File: src/rtl/apb_pkg.sv
// Shared APB definitions: bridge state encoding and default bus widths.
package apb_pkg;

    localparam int APB_ADDR_W = 8;
    localparam int APB_DATA_W = 32;

    typedef enum logic [1:0] {
        IDLE   = 2'd0,
        SETUP  = 2'd1,
        ACCESS = 2'd2,
        RESP   = 2'd3
    } apb_state_e;

endpackage

File: src/rtl/apb_master_bridge.sv
// Single-outstanding APB3 requester: a valid/ready command becomes one SETUP/ACCESS
// transfer, and the result is returned on a valid/ready response port.
module apb_master_bridge
    import apb_pkg::*;
#(
    parameter int ADDR_W  = APB_ADDR_W,
    parameter int DATA_W  = APB_DATA_W,
    parameter int TIMEOUT = 16
) (
    input  logic              pclk_i,
    input  logic              preset_i,
    input  logic              cmd_valid_i,
    output logic              cmd_ready_o,
    input  logic              cmd_write_i,
    input  logic [ADDR_W-1:0] cmd_addr_i,
    input  logic [DATA_W-1:0] cmd_wdata_i,
    output logic              rsp_valid_o,
    input  logic              rsp_ready_i,
    output logic [DATA_W-1:0] rsp_rdata_o,
    output logic              rsp_slverr_o,
    output logic              rsp_timeout_o,
    output logic              psel_o,
    output logic              penable_o,
    output logic              pwrite_o,
    output logic [ADDR_W-1:0] paddr_o,
    output logic [DATA_W-1:0] pwdata_o,
    input  logic [DATA_W-1:0] prdata_i,
    input  logic              pready_i,
    input  logic              pslverr_i
);

    localparam int CNT_W = (TIMEOUT > 1) ? $clog2(TIMEOUT) : 1;
    localparam logic [CNT_W-1:0] CNT_LAST = (TIMEOUT == 0) ? '0 : CNT_W'(TIMEOUT - 1);

    apb_state_e        state_q;
    logic [CNT_W-1:0]  tmo_cnt_q;
    logic              psel_q;
    logic              penable_q;
    logic              pwrite_q;
    logic [ADDR_W-1:0] paddr_q;
    logic [DATA_W-1:0] pwdata_q;
    logic              rsp_valid_q;
    logic [DATA_W-1:0] rsp_rdata_q;
    logic              rsp_slverr_q;
    logic              rsp_timeout_q;
    logic              tmo_expire;

    assign tmo_expire = (TIMEOUT != 0) && (tmo_cnt_q == CNT_LAST);

    always_ff @(posedge pclk_i) begin
        if (preset_i) begin
            state_q       <= IDLE;
            tmo_cnt_q     <= '0;
            psel_q        <= 1'b0;
            penable_q     <= 1'b0;
            pwrite_q      <= 1'b0;
            paddr_q       <= '0;
            pwdata_q      <= '0;
            rsp_valid_q   <= 1'b0;
            rsp_rdata_q   <= '0;
            rsp_slverr_q  <= 1'b0;
            rsp_timeout_q <= 1'b0;
        end else begin
            unique case (state_q)
                IDLE: begin
                    if (cmd_valid_i) begin
                        pwrite_q <= cmd_write_i;
                        paddr_q  <= cmd_addr_i;
                        pwdata_q <= cmd_wdata_i;
                        psel_q   <= 1'b1;
                        state_q  <= SETUP;
                    end
                end
                SETUP: begin
                    penable_q <= 1'b1;
                    tmo_cnt_q <= '0;
                    state_q   <= ACCESS;
                end
                ACCESS: begin
                    // A ready slave takes priority over a timeout expiring on the same edge.
                    if (pready_i) begin
                        psel_q        <= 1'b0;
                        penable_q     <= 1'b0;
                        rsp_valid_q   <= 1'b1;
                        rsp_rdata_q   <= pwrite_q ? '0 : prdata_i;
                        rsp_slverr_q  <= pslverr_i;
                        rsp_timeout_q <= 1'b0;
                        state_q       <= RESP;
                    end else if (tmo_expire) begin
                        psel_q        <= 1'b0;
                        penable_q     <= 1'b0;
                        rsp_valid_q   <= 1'b1;
                        rsp_rdata_q   <= '0;
                        rsp_slverr_q  <= 1'b1;
                        rsp_timeout_q <= 1'b1;
                        state_q       <= RESP;
                    end else begin
                        tmo_cnt_q <= tmo_cnt_q + 1'b1;
                    end
                end
                RESP: begin
                    if (rsp_ready_i) begin
                        rsp_valid_q <= 1'b0;
                        state_q     <= IDLE;
                    end
                end
            endcase
        end
    end

    assign cmd_ready_o   = (state_q == IDLE) && !preset_i;
    assign rsp_valid_o   = rsp_valid_q;
    assign rsp_rdata_o   = rsp_rdata_q;
    assign rsp_slverr_o  = rsp_slverr_q;
    assign rsp_timeout_o = rsp_timeout_q;
    assign psel_o        = psel_q;
    assign penable_o     = penable_q;
    assign pwrite_o      = pwrite_q;
    assign paddr_o       = paddr_q;
    assign pwdata_o      = pwdata_q;

endmodule

File: config.mk
export PLATFORM = asap7
export DESIGN_NAME = apb_master_bridge
export DESIGN_NICKNAME = d
export VERILOG_FILES = /design/src/rtl/apb_pkg.sv /design/src/rtl/apb_master_bridge.sv
export SDC_FILE = /design/constraint.sdc
export NUM_CORES = 1
export LEC_CHECK = 0
export ABC_AREA = 1
export BUFFER_PORTS_ARGS = -buffer_cell BUFx2_ASAP7_75t_R
export CAP_MARGIN = 10
export CORE_MARGIN = 1
export CORE_UTILIZATION = 45
export CORNER = WC
export DETAILED_ROUTE_END_ITERATION = 7
export GPL_ROUTABILITY_DRIVEN = 0
export HOLD_SLACK_MARGIN = 3.0
export PLACE_DENSITY_LB_ADDON = 0.1
export RECOVER_POWER = 100
export SKIP_CTS_REPAIR_TIMING = 1
export SYNTH_ARGS = -nofsm -noshare
export SYNTH_HDL_FRONTEND = slang
export SYNTH_SLANG_ARGS = --single-unit
File: constraint.sdc
# times in ps, capacitances in fF
create_clock -name pclk_i -period 652 [get_ports pclk_i]
set_input_delay 163 -clock pclk_i [delete_from_list [all_inputs] [get_ports pclk_i]]
set_output_delay 163 -clock pclk_i [all_outputs]
set_load 0.5 [all_outputs]
==> impl_metrics.tcl, run 1 <==
set metrics [dict create \
    status "completed" \
    synth.area.top_cells "DFFHQNx1, INVx1, OA211x2" \
    internal_power_w 0.000215 \
    io_pins 158 \
    worstPathArrival_ps 610 \
    seq_area_um2 24.5 \
    cp_top_family "buffers and inverters" \
    initial_core_util_pct 46.5 \
    finalCritPeriodShare_pct 82.8 \
    num_rows 42 \
    p_comb_share_pct 21.2 \
    drt-pass1-iter-count 4 \
    cts_buffers 9 \
    timing_worst_slew_pin_value_ps 266 \
    cts.sinks 84 \
    grt_max_degree 34 \
    area_growth_syn_to_layout_pct 17.8 \
    switching_share_pct 25.5 \
    drt-wirelength-per-cell_um 1.60 \
    routed_wl_um 1180 \
    grt_use_total_pct 8.04 \
    hold_class "in2reg" \
    syn-num-nets 625 \
    io_buffers 157 \
    avgViaCountPerCell 5.91 \
    relSlewSlack_pct 16.9 \
    pwr-share-clk_pct 31.4 \
    reg2reg_from "state_q[1]$_SDFFE_PP0P_" \
    synth_cell_type_count 23 \
    grt-ovfl-total 0 \
    path_class "reg2reg" \
    maxCapViolations 0 \
    synth-seq-area-share_pct 40.0 \
    drcViolationCount 0 \
    yosys.area.top_type "DFFHQNx1" \
    design.core.area_um2 132 \
    slowest_delay_ps 121 \
    critPathLaunchType "flop" \
    whs_ps 97.8 \
    die_x_um 13.7 \
    vias 4372 \
    root_buffer "BUFx4" \
    ys.flop_type "DFFHQNx1" \
    grt_setup_unrepaired "no" \
    multi_input_area_um2 23.6 \
    synth.avg_cell_area_um2 0.112 \
    path_buf_inv 3 \
    cts_buffer_depth 2 \
    clock_latency_ps 93 \
    cp-end-kind "flop" \
    netlist_area_um2 61.2 \
    clk_pin_slew_ps 37 \
    yosys_warnings 1 \
    power_density_mw_per_mm2 4020 \
    first_iter_violations 69 \
    syn_inst 546 \
    cts_tree "built" \
    die_y_um 13.7 \
    leakage_nw 849 \
    drive_above_1_share_pct 35.7 \
    fillCellCount 760 \
    die_area_um2 187 \
    htree_num_levels 3 \
    cp.required_ps 722 \
    tns_ps 0 \
    yosysMostFrequentCell "INVx1" \
    ant_nets 0 \
    p_sw_w 0.0000740 \
    grt_pass1_wl_um 1900 \
    drv_slew 0 \
    synth_commonest_cells "INVx1, DFFHQNx1, BUFx2, NAND2x1, OA211x2" \
    hold_violations 0 \
    first_global_vias 4412 \
    clock.fmax_mhz 1850 \
    synth_async_sr_flop_share_pct 0 \
    worst-path-max-fanout 32 \
    max-vdd-ir-drop_v 0.00137 \
    path_cells "INVx1 -> AND2x4 -> INVx2 -> NOR2x1 -> BUFx5 -> OAI21x1 -> AOI21x1" \
    ys_ff_latch 84 \
    diodes 0 \
    finalNetCount 730 \
    hp-start "preset_i" \
    pwr-share-seq_pct 47.4 \
    cp-startpoint "state_q[1]$_SDFFE_PP0P_" \
    synth_top_area_share_pct 40.0 \
    slowest_stage "BUFx5" \
    setup_viol 0 \
    hpwl_um 886 \
    min_period_ps 540 \
    fin_skew_ps 6.18 \
]
## worst reg2reg max path: cells and delay by family (launching register included)
family | cells | stage delay (ps)
compound gates | 2 | 68
buf+inv | 3 | 186
flops | 1 | 107
simple gates | 2 | 155
## stage by stage
stage	cells	power (W)	area, um^2	setup slack (ps)	utilization, %
after floorplan	546	0.000192	61.2	247	-
after global placement	724	0.000204	70.1	171	53.2
after detailed placement	724	0.000204	70.1	163	53.2
after CTS	740	0.000293	72.3	182	54.9
after global routing	740	0.000301	72.1	82.7	54.8
final	740	0.000290	72.1	112	54.8
## registers in the layout, summed over array words and instances (netlist names)
signal         count
rsp_rdata_o       32
rsp_timeout_o      1
pwdata_o          32
rsp_valid_o        1
pwrite_o           1
tmo_cnt_q          4
rsp_slverr_o       1
psel_o             1
state_q            2
penable_o          1
paddr_o            8
## area by class of cell
| cell class | instances | area share, % |
|---|---|---|
| Inverter | 162 | 9.84 |
| Timing Repair Buffer | 166 | 16.9 |
| Clock buffer | 16 | 3.13 |
| Sequential cell | 84 | 34.0 |
| Multi-Input combinational cell | 228 | 32.7 |
| Tap cell | 84 | 3.40 |
## per-layer routing
| metal | wire [um] | GRT usage (%) | vias up |
|---|---|---|---|
| M1 | - | - | 1818 |
| M2 | 434 | 15.9 | 2218 |
| M3 | 536 | 15.4 | 231 |
| M4 | 115 | 3.70 | 105 |
| M5 | 94 | 4.71 | 0 |
| M6 | 0 | 0 | 0 |
| M7 | 0 | 0 | - |
## power groups by stage
| stage | Clock [W] | Combinational (W) | Sequential, W |
|---|---|---|---|
| after floorplan | 0 | 0.0000499 | 0.000142 |
| after global placement | 0 | 0.0000614 | 0.000142 |
| after detailed placement | 0 | 0.0000620 | 0.000142 |
| after CTS | 0.0000932 | 0.0000623 | 0.000138 |
| after global routing | 0.0000972 | 0.0000656 | 0.000138 |
| final | 0.0000913 | 0.0000614 | 0.000138 |
## cell families (layout without fill, tap and decap cells)
kind of cell / Yosys count / count (layout) / share of synthesized area (%)
buf+inv: 234 / 344 / 21.3
compound gates: 123 / 123 / 23.2
simple gates: 104 / 104 / 15.2
flops: 84 / 84 / 40.0
xor+xnor: 1 / 1 / 0.262
## cell usage in the layout, fill, tap and decap left out, types with 2 or more instances in the layout
cell type    n
OAI21x1     35
BUFx2      163
DFFHQNx1    84
NAND2x1     53
BUFx5        2
OA211x2     41
BUFx4        9
OA21x2       6
AND3x1       2
AOI21x1     40
NOR2x1      11
AND2x2       2
BUFx10       6
OR3x1       34
INVx1      161
## worst paths after layout
check                                                    end  cells past startpoint  slack, ps
worst max-delay path             rsp_rdata_o[2]$_SDFFE_PP0P_                      7        112
worst min-delay path                 state_q[0]$_SDFFE_PP0P_                      2         98
worst max register to register   rsp_rdata_o[2]$_SDFFE_PP0P_                      7        112
worst min register to register  rsp_rdata_o[14]$_SDFFE_PP0P_                      3        100
(Power assumes the default switching activity.)
==> run 2: changes to the inputs <==
==> constraint.sdc (replaced) <==
# times in ps, capacitances in fF
create_clock -name pclk_i -period 510 [get_ports pclk_i]
set_input_delay 127.5 -clock pclk_i [delete_from_list [all_inputs] [get_ports pclk_i]]
set_output_delay 127.5 -clock pclk_i [all_outputs]
set_load 0.5 [all_outputs]
==> impl_metrics.tcl, run 2 (same netlist as run 1, synthesis figures left out) <==
set metrics [dict create \
    status "complete, but fails checks" \
    clk_pin_slew_ps 37 \
    first_iter_violations 114 \
    io_buffers 157 \
    relSlewSlack_pct -1.52 \
    path_buf_inv 3 \
    htree_num_levels 3 \
    drive_above_1_share_pct 36.0 \
    grt_max_degree 49 \
    drcViolationCount 0 \
    path_cells "INVx1 -> AND2x4 -> INVx2 -> NOR2x1 -> BUFx6f -> OAI21x1 -> AOI21x1" \
    cp_top_family "buffers and inverters" \
    cts_buffer_depth 2 \
    finalCritPeriodShare_pct 90.4 \
    timing_worst_slew_pin_value_ps 325 \
    post-place-ws_ps 89.2 \
    drv_slew 28 \
    hold_violations 0 \
    die_x_um 13.7 \
    cp-end-kind "flop" \
    design.core.area_um2 132 \
    initial_core_util_pct 46.5 \
    die_area_um2 187 \
    die_y_um 13.7 \
    worstPathArrival_ps 531 \
    tns_ps 0 \
    area_growth_syn_to_layout_pct 18.6 \
    routed_wl_um 1150 \
    slowest_stage "DFFHQNx1" \
    grt-ovfl-total 0 \
    violations "slew limit" \
    io_pins 158 \
    whs_ps 65.0 \
    grt_use_total_pct 7.77 \
    clock_latency_ps 92 \
    finalWorstSetupSlack_ps 48.9 \
    first_global_vias 4314 \
    path_class "reg2reg" \
    maxCapViolations 0 \
    num_rows 42 \
    cts_tree "built" \
    hpwl_um 884 \
    setup_viol 0 \
    diodes 0 \
    vias 4316 \
    max-vdd-ir-drop_v 0.00199 \
    critPathLaunchType "flop" \
    root_buffer "BUFx4" \
    slowest_delay_ps 107 \
    ant_nets 0 \
    worst-path-max-fanout 42 \
    finalPower_w 0.000377 \
    leakage_nw 859 \
    cts_buffers 9 \
    cts.sinks 84 \
    drt-pass1-iter-count 3 \
    cp.required_ps 580 \
    avgViaCountPerCell 5.81 \
    mostFrequentLayoutCells "BUFx2, INVx1, DFFHQNx1, NAND2x1, OA211x2" \
    hold_class "in2reg" \
    clock.fmax_mhz 2170 \
    final_common_cell "BUFx2" \
    finalNetCount 733 \
    grt_pass1_wl_um 1850 \
    power_density_mw_per_mm2 5190 \
    grt_setup_unrepaired "no" \
    fillCellCount 780 \
    min_period_ps 461 \
    drt-wirelength-per-cell_um 1.55 \
    fin_skew_ps 5.31 \
]
## run 2: where the power goes
group | internal, W | leakage (nW) | total [W] | switching, W
Combinational | 0.0000380 | 587 | 0.0000783 | 0.0000397
Clock | 0.0000718 | 45.5 | 0.000123 | 0.0000512
Sequential | 0.000171 | 227 | 0.000176 | 0.00000413
## run 2: worst register-to-register path: stages, from the launching register on
cell	delay, ps
DFFHQNx1	107
INVx1	37
AND2x4	42
INVx2	26
NOR2x1	60
BUFx6f	83
OAI21x1	56
AOI21x1	27
## run 2: per-layer routing
| metal | vias up | wire, um | global-route usage, % | share of wire (%) |
|---|---|---|---|---|
| M5 | 0 | 95 | 4.68 | 8.3 |
| M3 | 237 | 506 | 14.3 | 44 |
| M7 | - | 0 | 0 | 0 |
| M1 | 1824 | - | - | - |
| M6 | 0 | 0 | 0 | 0 |
| M2 | 2148 | 433 | 16.0 | 38 |
| M4 | 107 | 114 | 3.55 | 9.9 |
## run 2: path summary, 6_finish.rpt
kind	from	endpoint	depth (start not counted)	slack (ps)
hold / removal	preset_i	tmo_cnt_q[1]$_SDFFE_PP0P_	2	65
hold reg to reg	rsp_rdata_o[6]$_SDFFE_PP0P_	rsp_rdata_o[6]$_SDFFE_PP0P_	3	99
setup / recovery	state_q[1]$_SDFFE_PP0P_	rsp_rdata_o[2]$_SDFFE_PP0P_	7	49
setup reg to reg	state_q[1]$_SDFFE_PP0P_	rsp_rdata_o[2]$_SDFFE_PP0P_	7	49
## run 2: final cells by class
class | instances | area, um^2 | area share (%)
Sequential cell | 84 | 24.5 | 33.7
Multi-Input combinational cell | 228 | 23.6 | 32.5
Timing Repair Buffer | 169 | 12.5 | 17.2
Inverter | 162 | 7.10 | 9.78
Tap cell | 84 | 2.45 | 3.37
Clock buffer | 16 | 2.42 | 3.33
## run 2: per-stage QoR
stage / util [%] / instances / instance area, um^2
after CTS: 55.3 / 743 / 72.8
after floorplan: - / 546 / 61.2
after global placement: 53.4 / 727 / 70.4
after global routing: 55.1 / 743 / 72.6
final: 55.1 / 743 / 72.6
after detailed placement: 53.4 / 727 / 70.4
==> run 3: changes to the inputs <==
--- a/config.mk
+++ b/config.mk
@@ -11,10 +11,11 @@
 export CORE_MARGIN = 1
 export CORE_UTILIZATION = 45
 export CORNER = WC
+export CTS_CLUSTER_SIZE = 40
 export DETAILED_ROUTE_END_ITERATION = 7
 export GPL_ROUTABILITY_DRIVEN = 0
 export HOLD_SLACK_MARGIN = 3.0
-export PLACE_DENSITY_LB_ADDON = 0.1
+export PLACE_DENSITY = 0.82
 export RECOVER_POWER = 100
 export SKIP_CTS_REPAIR_TIMING = 1
 export SYNTH_ARGS = -nofsm -noshare
==> impl_metrics.tcl, run 3 (same netlist as run 1, synthesis figures left out) <==
set metrics [dict create \
    hp-start "preset_i" \
    fin_area_um2 72.3 \
    cts_buffers 9 \
    use_m3_pct 13.6 \
    relSlewSlack_pct -18.7 \
    m4_usage_pct 4.77 \
    power_density_mw_per_mm2 5010 \
    drv_slew 35 \
    grt_setup_unrepaired "no" \
    drive_above_1_share_pct 36.3 \
    cp-end-kind "flop" \
    root_buffer "BUFx4" \
    design.core.area_um2 132 \
    critPathLaunchType "primary input" \
    area_growth_syn_to_layout_pct 18.1 \
    first_iter_violations 105 \
    die_x_um 13.7 \
    htree_num_levels 3 \
    worst-path-max-fanout 34 \
    multi_input_area_um2 23.7 \
    io_pins 158 \
    final_common_cell "BUFx2" \
    clock_latency_ps 94 \
    hold_class "in2reg" \
    initial_core_util_pct 46.5 \
    hold-path-cell-count 2 \
    post-place-ws_ps 84.1 \
    hpwl_um 929 \
    path_class "in2reg" \
    reg2reg_depth 4 \
    finalPower_w 0.000362 \
    routed_wl_um 1180 \
    timing.rr.end "pwdata_o[14]$_SDFFE_PP0P_" \
    grt_use_total_pct 7.88 \
    drt-pass1-iter-count 3 \
    path_buf_inv 3 \
    die_y_um 13.7 \
    first_global_vias 4306 \
    die_area_um2 187 \
    finalNetCount 733 \
    drt-wirelength-per-cell_um 1.59 \
    ant_nets 0 \
    finalWorstSetupSlack_ps 53.3 \
    num_rows 42 \
    grt-ovfl-total 0 \
    cts_tree "built" \
    grt_pass1_wl_um 1870 \
    vias 4330 \
    slowest_stage "INVx1" \
    worstSetupPathDepth 4 \
    placed_cell_area_um2 70.4 \
    setup_viol 0 \
    seq_area_um2 24.5 \
    slowest_delay_ps 175 \
    hold_violations 0 \
    min_to "state_q[0]$_SDFFE_PP0P_" \
    drcViolationCount 0 \
    cp_top_family "buffers and inverters" \
    mostFrequentLayoutCells "BUFx2, INVx1, DFFHQNx1, NAND2x1, OA211x2" \
    timing_worst_slew_pin_value_ps 380 \
    avgViaCountPerCell 5.83 \
    regToRegSetupSlack_ps 63 \
    clock.fmax_mhz 2190 \
    cts_buffer_depth 2 \
    cp.required_ps 580 \
    maxCapViolations 0 \
    diodes 0 \
    grt_max_degree 39 \
    top_usage_layer "M2" \
    reg2reg_from "state_q[0]$_SDFFE_PP0P_" \
    violations "slew limit" \
    clk_pin_slew_ps 40 \
    tns_ps 0 \
    min_period_ps 457 \
    fin_skew_ps 6.35 \
    cp_common_cell "BUFx2" \
    max-vdd-ir-drop_v 0.00166 \
    cts.sinks 84 \
    worstPathArrival_ps 527 \
    finalCritPeriodShare_pct 89.5 \
    fillCellCount 676 \
    status "complete, but fails checks" \
    path_cells "BUFx2 -> INVx1 -> BUFx2 -> OA211x2" \
    grt_util_m2_pct 16.5 \
    leakage_nw 854 \
    io_buffers 157 \
]
[run 3: area by class of cell]
cell class / count / share of cell area, %
sequential: 84 / 33.9
multi-input combinational: 228 / 32.7
timing repair buffer: 169 / 17.4
inverter: 162 / 9.84
tap: 84 / 3.39
clock buffer: 13 / 2.40
clock inverter: 3 / 0.383
[run 3: how the worst max path moves through the flow]
stage,from,to,slack (ps)
after floorplan,preset_i,rsp_rdata_o[10]$_SDFFE_PP0P_,141
after global placement,tmo_cnt_q[0]$_SDFFE_PP0P_,rsp_rdata_o[18]$_SDFFE_PP0P_,97
after detailed placement,tmo_cnt_q[0]$_SDFFE_PP0P_,rsp_rdata_o[17]$_SDFFE_PP0P_,84
after CTS,state_q[0]$_SDFFE_PP0P_,cmd_ready_o,73
after global routing,preset_i,pwdata_o[1]$_SDFFE_PP0P_,34
final,preset_i,paddr_o[1]$_SDFFE_PP0P_,53
[run 3: where the power goes]
| part | switching [W] | leakage [nW] | internal, W | total (W) |
|---|---|---|---|---|
| clock | 0.0000538 | 36.4 | 0.0000532 | 0.000107 |
| combinational | 0.0000404 | 590 | 0.0000385 | 0.0000796 |
| sequential | 0.00000425 | 227 | 0.000171 | 0.000176 |
[run 3: per-layer routing]
metal | up-vias | wire length (um)
M7 | - | 0
M6 | 0 | 0
M5 | 0 | 88
M4 | 96 | 164
M3 | 263 | 496
M2 | 2147 | 431
M1 | 1824 | -
[run 3: per-stage QoR]
stage / instances / hold slack [ps] / utilization, %
after CTS: 743 / 62.2 / 55.0
final: 743 / 62.7 / 54.9
after global routing: 743 / 54.9 / 54.9
after floorplan: 546 / 95.4 / -
after global placement: 727 / 97.3 / 53.5
after detailed placement: 727 / 98.7 / 53.5
